$ cat config.mk
export PLATFORM = ihp-sg13g2
export DESIGN_NAME = mult_booth
export DESIGN_NICKNAME = d
export VERILOG_FILES = /design/src/rtl/mult_booth_pkg.sv /design/src/rtl/mult_booth_booth_step.sv /design/src/rtl/mult_booth.sv
export SDC_FILE = /design/constraint.sdc
export NUM_CORES = 1
export LEC_CHECK = 0
export BUFFER_PORTS_ARGS = -buffer_cell sg13g2_buf_2
export CORE_MARGIN = 20
export CORE_UTILIZATION = 58
export DETAILED_ROUTE_END_ITERATION = 6
export MAX_ROUTING_LAYER = Metal4
export PLACE_DENSITY = 0.8
export SYNTH_ARGS = -nofsm -noshare
export SYNTH_HDL_FRONTEND = slang
export SYNTH_HIERARCHICAL = 1
export SYNTH_SLANG_ARGS = --single-unit
$ cat constraint.sdc
create_clock -name clk -period 4.2 [get_ports clk]
set_input_delay 0.63 -clock clk [delete_from_list [all_inputs] [get_ports clk]]
set_output_delay 0.63 -clock clk [all_outputs]
set_load 0.01 [all_outputs]
$ cat src/rtl/mult_booth_pkg.sv
// Shared definitions for the sequential Booth multiplier: operand width,
// step count, counter width and the controller state encoding.
package mult_booth_pkg;

    localparam int WIDTH      = 32;
    localparam int MULT_STEPS = 32;
    localparam int CNT_W      = 6;

    typedef enum logic [1:0] {
        S_IDLE = 2'd0,
        S_RUN  = 2'd1,
        S_DONE = 2'd2
    } state_t;

endpackage

$ cat src/rtl/mult_booth_booth_step.sv
// One radix-2 Booth iteration: conditional add/subtract of the multiplicand
// followed by an arithmetic right shift of {A, Q, Qm1}.
module booth_step
    import mult_booth_pkg::*;
(
    input  logic [WIDTH:0]   i_a,
    input  logic [WIDTH-1:0] i_q,
    input  logic             i_qm1,
    input  logic [WIDTH:0]   i_m,
    output logic [WIDTH:0]   o_a,
    output logic [WIDTH-1:0] o_q,
    output logic             o_qm1
);

    logic [WIDTH:0] w_sum;

    always_comb begin
        // NOTE: w_sum gets a default before the case so no path leaves it unassigned (no latch).
        w_sum = i_a;
        case ({i_q[0], i_qm1})
            2'b01:   w_sum = i_a + i_m;
            2'b10:   w_sum = i_a - i_m;
            default: w_sum = i_a;
        endcase
    end

    // The 33rd accumulator bit carries the sign, so A - M stays exact for M = -2^31.
    assign o_a   = {w_sum[WIDTH], w_sum[WIDTH:1]};
    assign o_q   = {w_sum[0], i_q[WIDTH-1:1]};
    assign o_qm1 = i_q[0];

endmodule

$ cat src/rtl/mult_booth.sv
// Sequential signed 32x32->64 Booth multiplier, one step per clock; publishes
// the product on Hi/Lo with a one-cycle done pulse.
module mult_booth
    import mult_booth_pkg::*;
(
    input  logic             clk,
    input  logic             reset,
    input  logic             start,
    input  logic [WIDTH-1:0] Multiplicando,
    input  logic [WIDTH-1:0] Multiplicador,
    output logic [WIDTH-1:0] Hi,
    output logic [WIDTH-1:0] Lo,
    output logic             done
);

    state_t           r_state;
    logic [WIDTH:0]   r_a;
    logic [WIDTH:0]   r_m;
    logic [WIDTH-1:0] r_q;
    logic             r_qm1;
    logic [CNT_W-1:0] r_cnt;

    logic [WIDTH:0]   w_a_next;
    logic [WIDTH-1:0] w_q_next;
    logic             w_qm1_next;

    booth_step u_step (
        .i_a   (r_a),
        .i_q   (r_q),
        .i_qm1 (r_qm1),
        .i_m   (r_m),
        .o_a   (w_a_next),
        .o_q   (w_q_next),
        .o_qm1 (w_qm1_next)
    );

    // NOTE: all state uses non-blocking assignments; r_m is left out of reset because it is always loaded by start before use.
    always_ff @(posedge clk) begin
        if (reset) begin
            r_state <= S_IDLE;
            r_a     <= '0;
            r_q     <= '0;
            r_qm1   <= 1'b0;
            r_cnt   <= '0;
            Hi      <= '0;
            Lo      <= '0;
            done    <= 1'b0;
        end else begin
            done <= 1'b0;
            if (start) begin
                r_m     <= {Multiplicando[WIDTH-1], Multiplicando};
                r_q     <= Multiplicador;
                r_a     <= '0;
                r_qm1   <= 1'b0;
                r_cnt   <= CNT_W'(MULT_STEPS);
                r_state <= S_RUN;
            end else begin
                case (r_state)
                    S_RUN: begin
                        r_a   <= w_a_next;
                        r_q   <= w_q_next;
                        r_qm1 <= w_qm1_next;
                        r_cnt <= r_cnt - CNT_W'(1);
                        // Last step: publish the post-shift product in one go.
                        if (r_cnt == CNT_W'(1)) begin
                            Hi      <= w_a_next[WIDTH-1:0];
                            Lo      <= w_q_next;
                            done    <= 1'b1;
                            r_state <= S_DONE;
                        end
                    end
                    S_DONE:  r_state <= S_IDLE;
                    S_IDLE:  r_state <= S_IDLE;
                    default: r_state <= S_IDLE;
                endcase
            end
        end
    end

endmodule
==> results.md, run 1 <==
* First-pass GRT wire length at 61950 um
* Slowest CP cell: and4_1
* Critical setup path kind: flop to flop
* Tot Pwr at 4.551 mW
* I/O Pins at 132
* Post-synthesis simple-gate area fraction at 0.2336
* DRT Wirelength at 38600 um
* Num CTS Buffers at 49
* Row cnt at 48
* Vias post-DR at 9435
* Dominant synthesized flop cell: dfrbpq_1
* CP Data Arrival Time at 4.14 ns
* Design area at 23500 um^2
* Post-DP HPWL at 30060 um
* PwrDens at 193.6 nW/um^2
* Worst skew pair latency at 0.38 ns
* WHS at 0.2973 ns
* F_max at 0.2564 GHz
* Violated checks: max-fanout violations
* CP Max Fanout at 7
* Outcome: complete, but fails checks
* FF+latch area at 8377 um^2
* Clock slew at reported path FFs at 0.03 ns
* CTS root buffer: buf_8
* Syn Inst Count at 1316
* Largest cells by area after synthesis: dfrbpq_1, nand2_1, mux2_1, a21oi_1, xnor2_1
* Worst slack, placed at 0.2396 ns
* Syn Area/Cell at 15.41 um^2
* Clock buffer depth at 3
* Final Hold Violating Endpoints at 0
* Sequential-to-total area share from yosys stat at 0.4131
* Std-Cell Core Area at 33880 um^2
* Slowest Stage Delay on Critical Path at 0.29 ns
* Crit share post-route at 0.9286
* Global route overflow at 0
* Compound-Gate Fraction of Synth Area at 0.1372
* Synth Register Bits at 171
* CTS sink count at 171
* Starting Density at 0.5986
* Max-cap violations at 0
* Min-delay worst type: flop to flop
* Worst slew margin at 0.8345
* Final Skew at 0.01148 ns
* Post-DRT Antenna Nets at 0
* Yosys top cell area share at 0.4131
* CTS tree: done
* Post-Synthesis Cell Area at 20280 um^2
* Ant. Diodes at 0
* Routed wire per std cell at 23.35 um
* Gpl congestion at 0.6474
* TritonRoute pass-1 iters at 5
* Multi-input combinational cell area at 10210 um^2
* Combinational family with the most area after synthesis: simple AND/OR/NAND/NOR gates
* Pins over their fanout limit at 1
* Count of final max-slew check failures at 0
* Worst path required time at 4.44 ns
* Max IR drop VDD at 6280 uV
* Post-DR vias/cell at 5.708
* Netlist cell types at 36
* Die X at 227.0 um
* Initial antenna violation count at 0
* Vias in the first global route at 9532
* Layout area overhead at 15.90%
* Setup crit end kind: flop
* FILL cells at 1670
* Cell Area, Placed at 21890 um^2
* Die Y at 227.0 um
* XOR/XNOR Fraction of Synth Area at 0.07229
* Die area at 51520 um^2
* Tap Count at 0
* Hold buffer count at CTS at 0
* Share of cells above drive strength 1 at 0.1742
* Slew @ Worst Pin at 0.4150 ns
* Mux cell area share after synthesis at 0.05995
* Final Worst Setup Slack at 0.2999 ns
* Area leader, netlist: dfrbpq_1
* GRT Overall Usage at 0.1385
* DRC violations left at 0
* Tmin final at 3.900 ns
* 1st-iter DRT viols at 512
* Largest net degree at the start of global routing at 17
* Port Buffers at 131
* Setup-failing EPs final at 0
* Ys Warns at 4
* Worst path cell trace: nor4_2 > and4_1 > nand3b_1 > buf_4 > or4_1 > and2_1 > a221oi_1 > a22oi_1 > or3_1 > a21oi_1 > nor4_2 > a21o_1 > a221oi_1 > or3_1 > nand4_1 > nand3_1 > nand3b_1 > mux2_1 > nand4_1 > xor2_1 > nand2_1 > a21oi_1
* Element type at the critical path start: flop
* Nets@finish at 1711
* H-tree levels at 5
* Static Leak at 775.9 nW
-- power by group --
part | switching, mW | internal, mW
clock | 0.555 | 1.14
sequential | 0.0567 | 2.29
combinational | 0.299 | 0.215
total | 0.911 | 3.64
-- routing by layer --
metal   vias up  part of all wire  routed length (um)  GRT usage
Metal5        -                 0                   0          -
Metal3      280              0.42               16240     0.1497
Metal1     4996                 -                   -          -
Metal4        0             0.039                1498  0.0005994
Metal2     4159              0.54               20870     0.2619
-- worst max-delay path: cells and delay by family, from the launching register on --
kind | cells | cell delay, ns
DFF | 1 | 0.22
AOI/OAI and AO/OA | 6 | 0.95
buffers and inverters | 1 | 0.11
and+or+nand+nor | 13 | 2.11
muxes | 1 | 0.19
xor gates and xnor gates | 1 | 0.17
-- cell usage in the layout, fill, tap and decap left out, types with 2 or more instances in the layout --
cell / count
a21o_1: 11
a21oi_1: 131
a21oi_2: 43
a221oi_1: 11
a22oi_1: 20
and2_1: 11
and3_1: 6
and4_1: 2
buf_1: 109
buf_16: 16
buf_2: 131
buf_8: 33
dfrbpq_1: 171
inv_1: 32
mux2_1: 67
nand2_1: 270
nand2_2: 56
nand2b_1: 16
nand3_1: 29
nand3b_1: 4
nand4_1: 14
nor2_1: 63
nor2_2: 2
nor2b_1: 14
nor3_1: 25
nor4_1: 4
nor4_2: 5
o21ai_1: 50
or2_1: 17
or3_1: 9
or4_1: 7
tiehi: 171
xnor2_1: 81
xor2_1: 20
-- cells in the mapped netlist (2+ instances only) --
| cell type | n |
|---|---|
| nand2_1 | 270 |
| dfrbpq_1 | 171 |
| a21oi_1 | 131 |
| buf_1 | 92 |
| xnor2_1 | 81 |
| mux2_1 | 67 |
| nor2_1 | 64 |
| nand2_2 | 56 |
| o21ai_1 | 50 |
| a21oi_2 | 43 |
| nand3_1 | 29 |
| nor3_1 | 25 |
| buf_2 | 23 |
| inv_1 | 21 |
| a22oi_1 | 20 |
| xor2_1 | 20 |
| or2_1 | 17 |
| nand2b_1 | 16 |
| nand4_1 | 14 |
| nor2b_1 | 14 |
| buf_16 | 13 |
| a21o_1 | 11 |
| a221oi_1 | 11 |
| and2_1 | 11 |
| or3_1 | 9 |
| or4_1 | 7 |
| and3_1 | 6 |
| nor4_2 | 5 |
| buf_4 | 4 |
| nand3b_1 | 4 |
| nor4_1 | 4 |
| and4_1 | 2 |
| buf_8 | 2 |
-- logic make-up (layout without fill, tap and decap cells) --
family	count (synthesis)	count (layout)
buf+inv	156	323
simple gates	554	554
other cells	1	171
flops	171	171
compound gates	266	266
mux	67	67
xor+xnor	101	101
-- cell type report --
type                    count  area share
multi-input cells         988      0.4342
flip-flops and latches    171      0.3564
repair buffers            241     0.08484
clock buffers              49     0.06400
tie cells                 171     0.05280
inverters                  22    0.005172
clock inverters            11    0.002547
-- final timing paths --
path / start / end / cells after the start / slack [ns]
min: Lo[12] / Lo[12] / 2 / 0.30
max: r_m[2] / r_a[31] / 22 / 0.30
min reg2reg: Lo[12] / Lo[12] / 2 / 0.30
max reg2reg: r_m[2] / r_a[31] / 22 / 0.30
-- registers in the layout, indices dropped and copies added (netlist names) --
signal,cells
r_m,32
r_state,2
done,1
Hi,32
r_cnt,6
Lo,32
r_a,33
r_q,32
r_qm1,1
-- metrics by stage --
| stage | setup TNS (ns) | std cells | util |
|---|---|---|---|
| 2_1_floorplan | 0 | 1486 | - |
| 3_3_place_gp | 0 | 1587 | 0.6460 |
| 3_5_place_dp | 0 | 1587 | 0.6460 |
| 4_1_cts | 0 | 1647 | 0.6922 |
| 5_1_grt | -0.04292 | 1653 | 0.6938 |
| 6_report | 0 | 1653 | 0.6938 |
-- repair_timing --
action                     CTS  global route
setup endpoints to repair    0             4
resized for setup            0             1
setup buffers                0             6
(Power assumes the default switching activity.)
==> inputs of run 2 (changes only) <==
--- a/config.mk
+++ b/config.mk
@@ -5,12 +5,13 @@
 export SDC_FILE = /design/constraint.sdc
 export NUM_CORES = 1
 export LEC_CHECK = 0
+export ABC_AREA = 1
 export BUFFER_PORTS_ARGS = -buffer_cell sg13g2_buf_2
 export CORE_MARGIN = 20
 export CORE_UTILIZATION = 58
 export DETAILED_ROUTE_END_ITERATION = 6
 export MAX_ROUTING_LAYER = Metal4
-export PLACE_DENSITY = 0.8
+export PLACE_DENSITY = 0.81
 export SYNTH_ARGS = -nofsm -noshare
 export SYNTH_HDL_FRONTEND = slang
 export SYNTH_HIERARCHICAL = 1
==> results.md, run 2 <==
* Final Hold Violating Endpoints at 0 (unchanged)
* Setup crit end kind: flop (unchanged)
* R2R Path Start: r_m[0] (was r_m[2])
* Ys Warns at 4 (unchanged)
* Largest cells by area after synthesis: dfrbpq_1, nand2_1, nor2_1, a21oi_1, inv_1 (was dfrbpq_1, nand2_1, mux2_1, a21oi_1, xnor2_1)
* Syn Inst Count at 1342 (was 1316)
* Post-Synthesis Cell Area at 18610 um^2 (was 20280 um^2)
* Element type at the critical path start: flop (unchanged)
* Buf/Inv on CP at 4 (was 1)
* RSZ-0062 raised after global routing: false
* Max-cap violations at 0 (unchanged)
* Post-DR vias/cell at 5.332 (was 5.708)
* Most numerous cell in the Yosys netlist: nand2_1 (unchanged)
* Largest net degree at the start of global routing at 17 (unchanged)
* Post-DP HPWL at 27460 um (was 30060 um)
* Min-delay worst type: flop to flop (unchanged)
* Sequential-to-total area share from yosys stat at 0.4502 (was 0.4131)
* Slew @ Worst Pin at 0.3652 ns (was 0.4150 ns)
* First-pass GRT wire length at 56430 um (was 61950 um)
* Post-CTS sizing at 0 (unchanged)
* Violated checks: max-fanout violations (unchanged)
* FILL cells at 1507 (was 1670)
* Worst path required time at 4.45 ns (was 4.44 ns)
* Max reg flops at 33 (unchanged)
* Clock slew at reported path FFs at 0.03 ns (about the same)
* Critical setup path kind: flop to flop (unchanged)
* Global route overflow at 0 (unchanged)
* Reg-to-Reg End: Hi[31] (was r_a[31])
* Vias post-DR at 9021 (was 9435)
* Port Buffers at 131 (unchanged)
* Nets@finish at 1750 (was 1711)
* PwrDens at 203.4 nW/um^2 (was 193.6 nW/um^2)
* Family with the most delay on the worst path: simple AND/OR/NAND/NOR gates (unchanged)
* Die area at 48020 um^2 (was 51520 um^2)
* 1st-iter DRT viols at 422 (was 512)
* Outcome: complete, but fails checks (unchanged)
* Worst skew pair latency at 0.37 ns (was 0.38 ns)
* Vias in the first global route at 9222 (was 9532)
* Row cnt at 46 (was 48)
* R2R Setup Slk at 0.41 ns (was 0.30 ns)
* Worst slack, placed at 0.4774 ns (was 0.2396 ns)
* Cell Area, Placed at 20640 um^2 (was 21890 um^2)
* H-tree levels at 5 (unchanged)
* Dominant synthesized flop cell: dfrbpq_1 (unchanged)
* Syn Area/Cell at 13.87 um^2 (was 15.41 um^2)
* CTS tree: done (unchanged)
* Tmin final at 3.792 ns (was 3.900 ns)
* Max IR drop VDD at 2413 uV (was 6280 uV)
* Die Y at 219.1 um (was 227.0 um)
* I/O Pins at 132 (unchanged)
* Slowest Stage Delay on Critical Path at 0.23 ns (was 0.29 ns)
* CP Max Fanout at 6 (was 7)
* DRT Wirelength at 34740 um (was 38600 um)
* CP dominant cell by count: nand2_2
* TritonRoute pass-1 iters at 4 (was 5)
* R2r worst-path depth at 35 (was 22)
* Num CTS Buffers at 49 (unchanged)
* CTS sink count at 171 (unchanged)
* Final Worst Setup Slack at 0.4083 ns (was 0.2999 ns)
* Gpl congestion at 0.6777 (was 0.6474)
* Routed wire per std cell at 20.53 um (was 23.35 um)
* Die X at 219.1 um (was 227.0 um)
* Count of final max-slew check failures at 0 (unchanged)
* Synth Register Bits at 171 (unchanged)
* Most common cell after layout, fill and taps aside: nand2_1 (unchanged)
* CP Data Arrival Time at 4.04 ns (was 4.14 ns)
* Synth cell count leaders: nand2_1, dfrbpq_1, nor2_1 (was nand2_1, dfrbpq_1, a21oi_1)
* Pins over their fanout limit at 1 (unchanged)
* Starting Density at 0.5994 (was 0.5986)
* Yosys top cell area share at 0.4502 (was 0.4131)
* Final Skew at 0.01166 ns (was 0.01148 ns)
* Commonest non-fill, non-tap cells in the layout: nand2_1, inv_1, dfrbpq_1, tiehi, nor2_1 (was nand2_1, dfrbpq_1, tiehi)
* Area leader, netlist: dfrbpq_1 (unchanged)
* Crit path to: Hi[31] (was r_a[31])
* CTS root buffer: buf_8 (unchanged)
* Initial antenna violation count at 0 (unchanged)
* Crit share post-route at 0.9028 (was 0.9286)
* F_max at 0.2637 GHz (was 0.2564 GHz)
* Worst slew margin at 0.8543 (was 0.8345)
* Tap Count at 0 (unchanged)
* Clock buffer depth at 3 (unchanged)
* Static Leak at 673.0 nW (was 775.9 nW)
* Sum Neg Setup Slack at 0 ns (unchanged)
* GRT Overall Usage at 0.1352 (was 0.1385)
* Setup-failing EPs final at 0 (unchanged)
* DRC violations left at 0 (unchanged)
* Setup crit start: r_m[0] (was r_m[2])
* Share of cells above drive strength 1 at 0.1472 (was 0.1742)
* Layout area overhead at 19.47% (was 15.90%)
* Netlist cell types at 31 (was 36)
* Post-DRT Antenna Nets at 0 (unchanged)
* WHS at 0.3055 ns (was 0.2973 ns)
* Slowest CP cell: nand4_1 (was and4_1)
* CP Depth at 35 (was 22)
* Ant. Diodes at 0 (unchanged)
* Std-Cell Core Area at 31050 um^2 (was 33880 um^2)
* Reg with most FFs: r_a (unchanged)
* Design area at 22230 um^2 (was 23500 um^2)
[run 2: cell types whose count changed in the layout (fill, tap and decap cells not counted), sizes merged, moves of 11 or more]
cell    before  now
a22oi       20   33
a21oi      174  117
nand2      326  238
inv         33  180
xnor2       81   38
nand3       29   92
mux2        67   32
or2         17    3
nor2        65  216
buf        290  270
a221oi      11    0
nor3        25    6
[run 2: cell type report]
cell class,instances,area (um^2),share of cell area
multi-input combinational,900,8265,0.3717
timing repair buffer,221,1849,0.08316
inverter,169,938.0,0.04219
sequential,171,8377,0.3768
tie,171,1241,0.05582
clock inverter,11,59.88,0.002693
clock buffer,49,1504,0.06765
[run 2: timing repair]
action                                  in CTS  in global routing
hold buffers                                 0                  0
endpoints found under the setup margin       0                  3
setup buffers                                0                  3
[run 2: how the worst min path moves through the flow]
| stage | start | to | slack [ns] | cells past startpoint |
|---|---|---|---|---|
| floorplan | r_a[31] | r_a[31] | 0.28 | 2 |
| global placement | r_q[31] | Lo[30] | 0.30 | 2 |
| detailed placement | Hi[6] | Hi[6] | 0.30 | 2 |
| CTS | Hi[31] | Hi[31] | 0.31 | 2 |
| global route | r_q[31] | Lo[30] | 0.31 | 2 |
| finish | Hi[23] | Hi[23] | 0.31 | 2 |
[run 2: cell families after synthesis]
| logic type | synth area share |
|---|---|
| DFF | 0.4502 |
| other | 0.0003900 |
| xor gates and xnor gates | 0.04368 |
| buffers and inverters | 0.1054 |
| muxes | 0.03120 |
| AOI/OAI and AO/OA | 0.1062 |
| and+or+nand+nor | 0.2630 |
[run 2: per-stage QoR]
step,std cells,util,power (mW)
2_1_floorplan,1512,-,2.744
3_3_place_gp,1629,0.6648,2.834
3_5_place_dp,1629,0.6648,2.853
4_1_cts,1689,0.7152,4.536
5_1_grt,1692,0.7161,4.686
6_report,1692,0.7161,4.522
[run 2: worst min-delay path, stage by stage, from the launching register on]
cell	delay (ns)
dfrbpq_1	0.18
nor2_1	0.06
nor2_1	0.04
[run 2: routing by layer]
metal	GRT usage	wire length (um)
Metal5	-	0
Metal4	0.0008265	1042
Metal3	0.1540	15010
Metal2	0.2456	18690
[run 2: where the power goes]
group          internal, mW  total, mW  switching [mW]
Combinational         0.197      0.498           0.301
Clock                  1.14       1.67           0.535
Sequential             2.30       2.35          0.0494
Total                  3.64       4.52           0.885
==> inputs of run 3 (changes only) <==
--- a/config.mk
+++ b/config.mk
@@ -7,11 +7,13 @@
 export LEC_CHECK = 0
 export ABC_AREA = 1
 export BUFFER_PORTS_ARGS = -buffer_cell sg13g2_buf_2
+export CELL_PAD_IN_SITES_DETAIL_PLACEMENT = 0
+export CELL_PAD_IN_SITES_GLOBAL_PLACEMENT = 1
 export CORE_MARGIN = 20
-export CORE_UTILIZATION = 58
+export CORE_UTILIZATION = 46
 export DETAILED_ROUTE_END_ITERATION = 6
 export MAX_ROUTING_LAYER = Metal4
-export PLACE_DENSITY = 0.81
+export PLACE_DENSITY_LB_ADDON = 0.1
 export SYNTH_ARGS = -nofsm -noshare
 export SYNTH_HDL_FRONTEND = slang
 export SYNTH_HIERARCHICAL = 1
==> results.md, run 3 (synthesis results as in run 2) <==
* HP Start: Hi[11] (was Hi[23])
* Static Leak at 1172 nW (was 673.0 nW)
* CP Data Arrival Time at 4.02 ns (was 4.04 ns)
* Post-DR vias/cell at 5.109 (was 5.332)
* Commonest non-fill, non-tap cells in the layout: nand2_1, inv_1, dfrbpq_1, tiehi, nor2_1 (unchanged)
* PwrDens at 203.7 nW/um^2 (was 203.4 nW/um^2)
* Post-DP HPWL at 28160 um (was 27460 um)
* Global route overflow at 0 (unchanged)
* H-tree levels at 5 (unchanged)
* R2R Path Start: r_m[0] (unchanged)
* Worst path required time at 4.45 ns (about the same)
* DRT Wirelength at 35600 um (was 34740 um)
* Hold path cells at 2 (unchanged)
* Outcome: complete, but fails checks (unchanged)
* Gpl congestion at 0.6595 (was 0.6777)
* RSZ-0062 raised after global routing: false (unchanged)
* Max-cap violations at 0 (unchanged)
* Routed wire per std cell at 21.04 um (was 20.53 um)
* Slowest Stage Delay on Critical Path at 0.22 ns (was 0.23 ns)
* Starting Density at 0.4719 (was 0.5994)
* Hold buffer count at CTS at 0 (unchanged)
* Num CTS Buffers at 49 (unchanged)
* Reg-to-Reg End: Hi[31] (unchanged)
* Placed cell count at 1630 (was 1629)
* TritonRoute pass-1 iters at 4 (unchanged)
* Sum Neg Setup Slack at 0 ns (unchanged)
* I/O Pins at 132 (unchanged)
* Layout area overhead at 19.44% (was 19.47%)
* CP Max Fanout at 6 (unchanged)
* F_max at 0.2655 GHz (was 0.2637 GHz)
* Worst slew margin at 0.8403 (was 0.8543)
* DRC violations left at 0 (unchanged)
* Reg with most FFs: r_a (unchanged)
* Critical setup path kind: flop to flop (unchanged)
* First-pass GRT wire length at 56900 um (was 56430 um)
* Clock buffer depth at 3 (unchanged)
* Crit share post-route at 0.8967 (was 0.9028)
* GRT Overall Usage at 0.1129 (was 0.1352)
* Die Y at 241.1 um (was 219.1 um)
* Final Non-Filler Cells at 1692 (unchanged)
* Initial antenna violation count at 0 (unchanged)
* Min-delay worst type: flop to flop (unchanged)
* Tot Pwr at 4.527 mW (was 4.522 mW)
* Tmin final at 3.766 ns (was 3.792 ns)
* Final Hold Violating Endpoints at 0 (unchanged)
* Setup crit end kind: flop (unchanged)
* Buf/Inv on CP at 3 (was 4)
* Pins over their fanout limit at 1 (unchanged)
* Slowest CP cell: dfrbpq_1 (was nand4_1)
* Die area at 58150 um^2 (was 48020 um^2)
* Setup crit start: r_m[0] (unchanged)
* Multi-input combinational cell area at 8265 um^2 (unchanged)
* Clock slew at reported path FFs at 0.03 ns (about the same)
* FILL cells at 2293 (was 1507)
* Core Util, Final at 0.5636 (was 0.7161)
* Largest net degree at the start of global routing at 17 (unchanged)
* End of the worst hold path: Hi[11] (was Hi[23])
* Max IR drop VDD at 3065 uV (was 2413 uV)
* Final Skew at 0.008419 ns (was 0.01166 ns)
* Share of cells above drive strength 1 at 0.1472 (unchanged)
* Most common cell after layout, fill and taps aside: nand2_1 (unchanged)
* Nets@finish at 1750 (unchanged)
* Max reg flops at 33 (unchanged)
* CTS tree: done (unchanged)
* Std-Cell Core Area at 39440 um^2 (was 31050 um^2)
* Die X at 241.1 um (was 219.1 um)
* Ant. Diodes at 0 (unchanged)
* Family with the most delay on the worst path: simple AND/OR/NAND/NOR gates (unchanged)
* R2r worst-path depth at 34 (was 35)
* Post-DRT Antenna Nets at 0 (unchanged)
* Worst skew pair latency at 0.37 ns (about the same)
* FF+latch area at 8377 um^2 (unchanged)
* Vias post-DR at 8644 (was 9021)
* Port Buffers at 131 (unchanged)
* CTS sink count at 171 (unchanged)
* Count of final max-slew check failures at 0 (unchanged)
* R2R Setup Slk at 0.43 ns (was 0.41 ns)
* Vias in the first global route at 9264 (was 9222)
* Tap Count at 0 (unchanged)
* Slew @ Worst Pin at 0.4004 ns (was 0.3652 ns)
* CP dominant cell by count: nand2_2 (unchanged)
* Element type at the critical path start: flop (unchanged)
* CTS root buffer: buf_8 (unchanged)
* Row cnt at 52 (was 46)
* 1st-iter DRT viols at 288 (was 422)
* Setup-failing EPs final at 0 (unchanged)
* Violated checks: max-fanout violations (unchanged)
run 3: stage by stage:
stage	area, um^2	worst slack [ns]	hold WS [ns]
5_1_grt	22230	0.01896	0.3165
4_1_cts	22210	0.3841	0.3014
3_3_place_gp	20650	0.5409	0.2965
3_5_place_dp	20650	0.4220	0.2984
6_report	22230	0.4340	0.3041
2_1_floorplan	19840	1.067	0.2760
run 3: power breakdown:
group | internal [mW] | switching, mW
clock | 1.14 | 0.544
combinational | 0.197 | 0.296
sequential | 2.30 | 0.0491
run 3: worst reg2reg max path, delay by kind of cell, from the launching register on:
family	cells	stage delay (ns)
AND/OR/NAND/NOR	27	2.61
XOR/XNOR	2	0.30
AO/OA/AOI/OAI	2	0.28
buffers and inverters	3	0.23
flip-flops	1	0.22
run 3: area by class of cell:
class,instances,area share
inverter,169,0.04220
sequential,171,0.3769
tie,171,0.05583
clock buffer,49,0.06767
multi-input combinational,900,0.3718
clock inverter,11,0.002694
timing repair buffer,221,0.08293
run 3: worst max path at each step:
| stage | endpoint | slack (ns) | cells past startpoint |
|---|---|---|---|
| after floorplan | Hi[31] | 1.07 | 33 |
| after global placement | Hi[31] | 0.54 | 33 |
| after detailed placement | Hi[31] | 0.42 | 33 |
| after CTS | Hi[31] | 0.38 | 33 |
| after global routing | Hi[31] | 0.02 | 32 |
| final | Hi[31] | 0.43 | 34 |
run 3: what timing repair did:
action	4_1_cts	5_1_grt
endpoints found under the setup margin	0	2
setup buffers	0	2
resized for setup	0	0
run 3: metal layers:
| layer | global-route usage | vias up | wire, um |
|---|---|---|---|
| Metal5 | - | - | 0 |
| Metal3 | 0.1344 | 49 | 16040 |
| Metal1 | - | 4874 | - |
| Metal2 | 0.1985 | 3721 | 19250 |
| Metal4 | 0 | 0 | 314 |
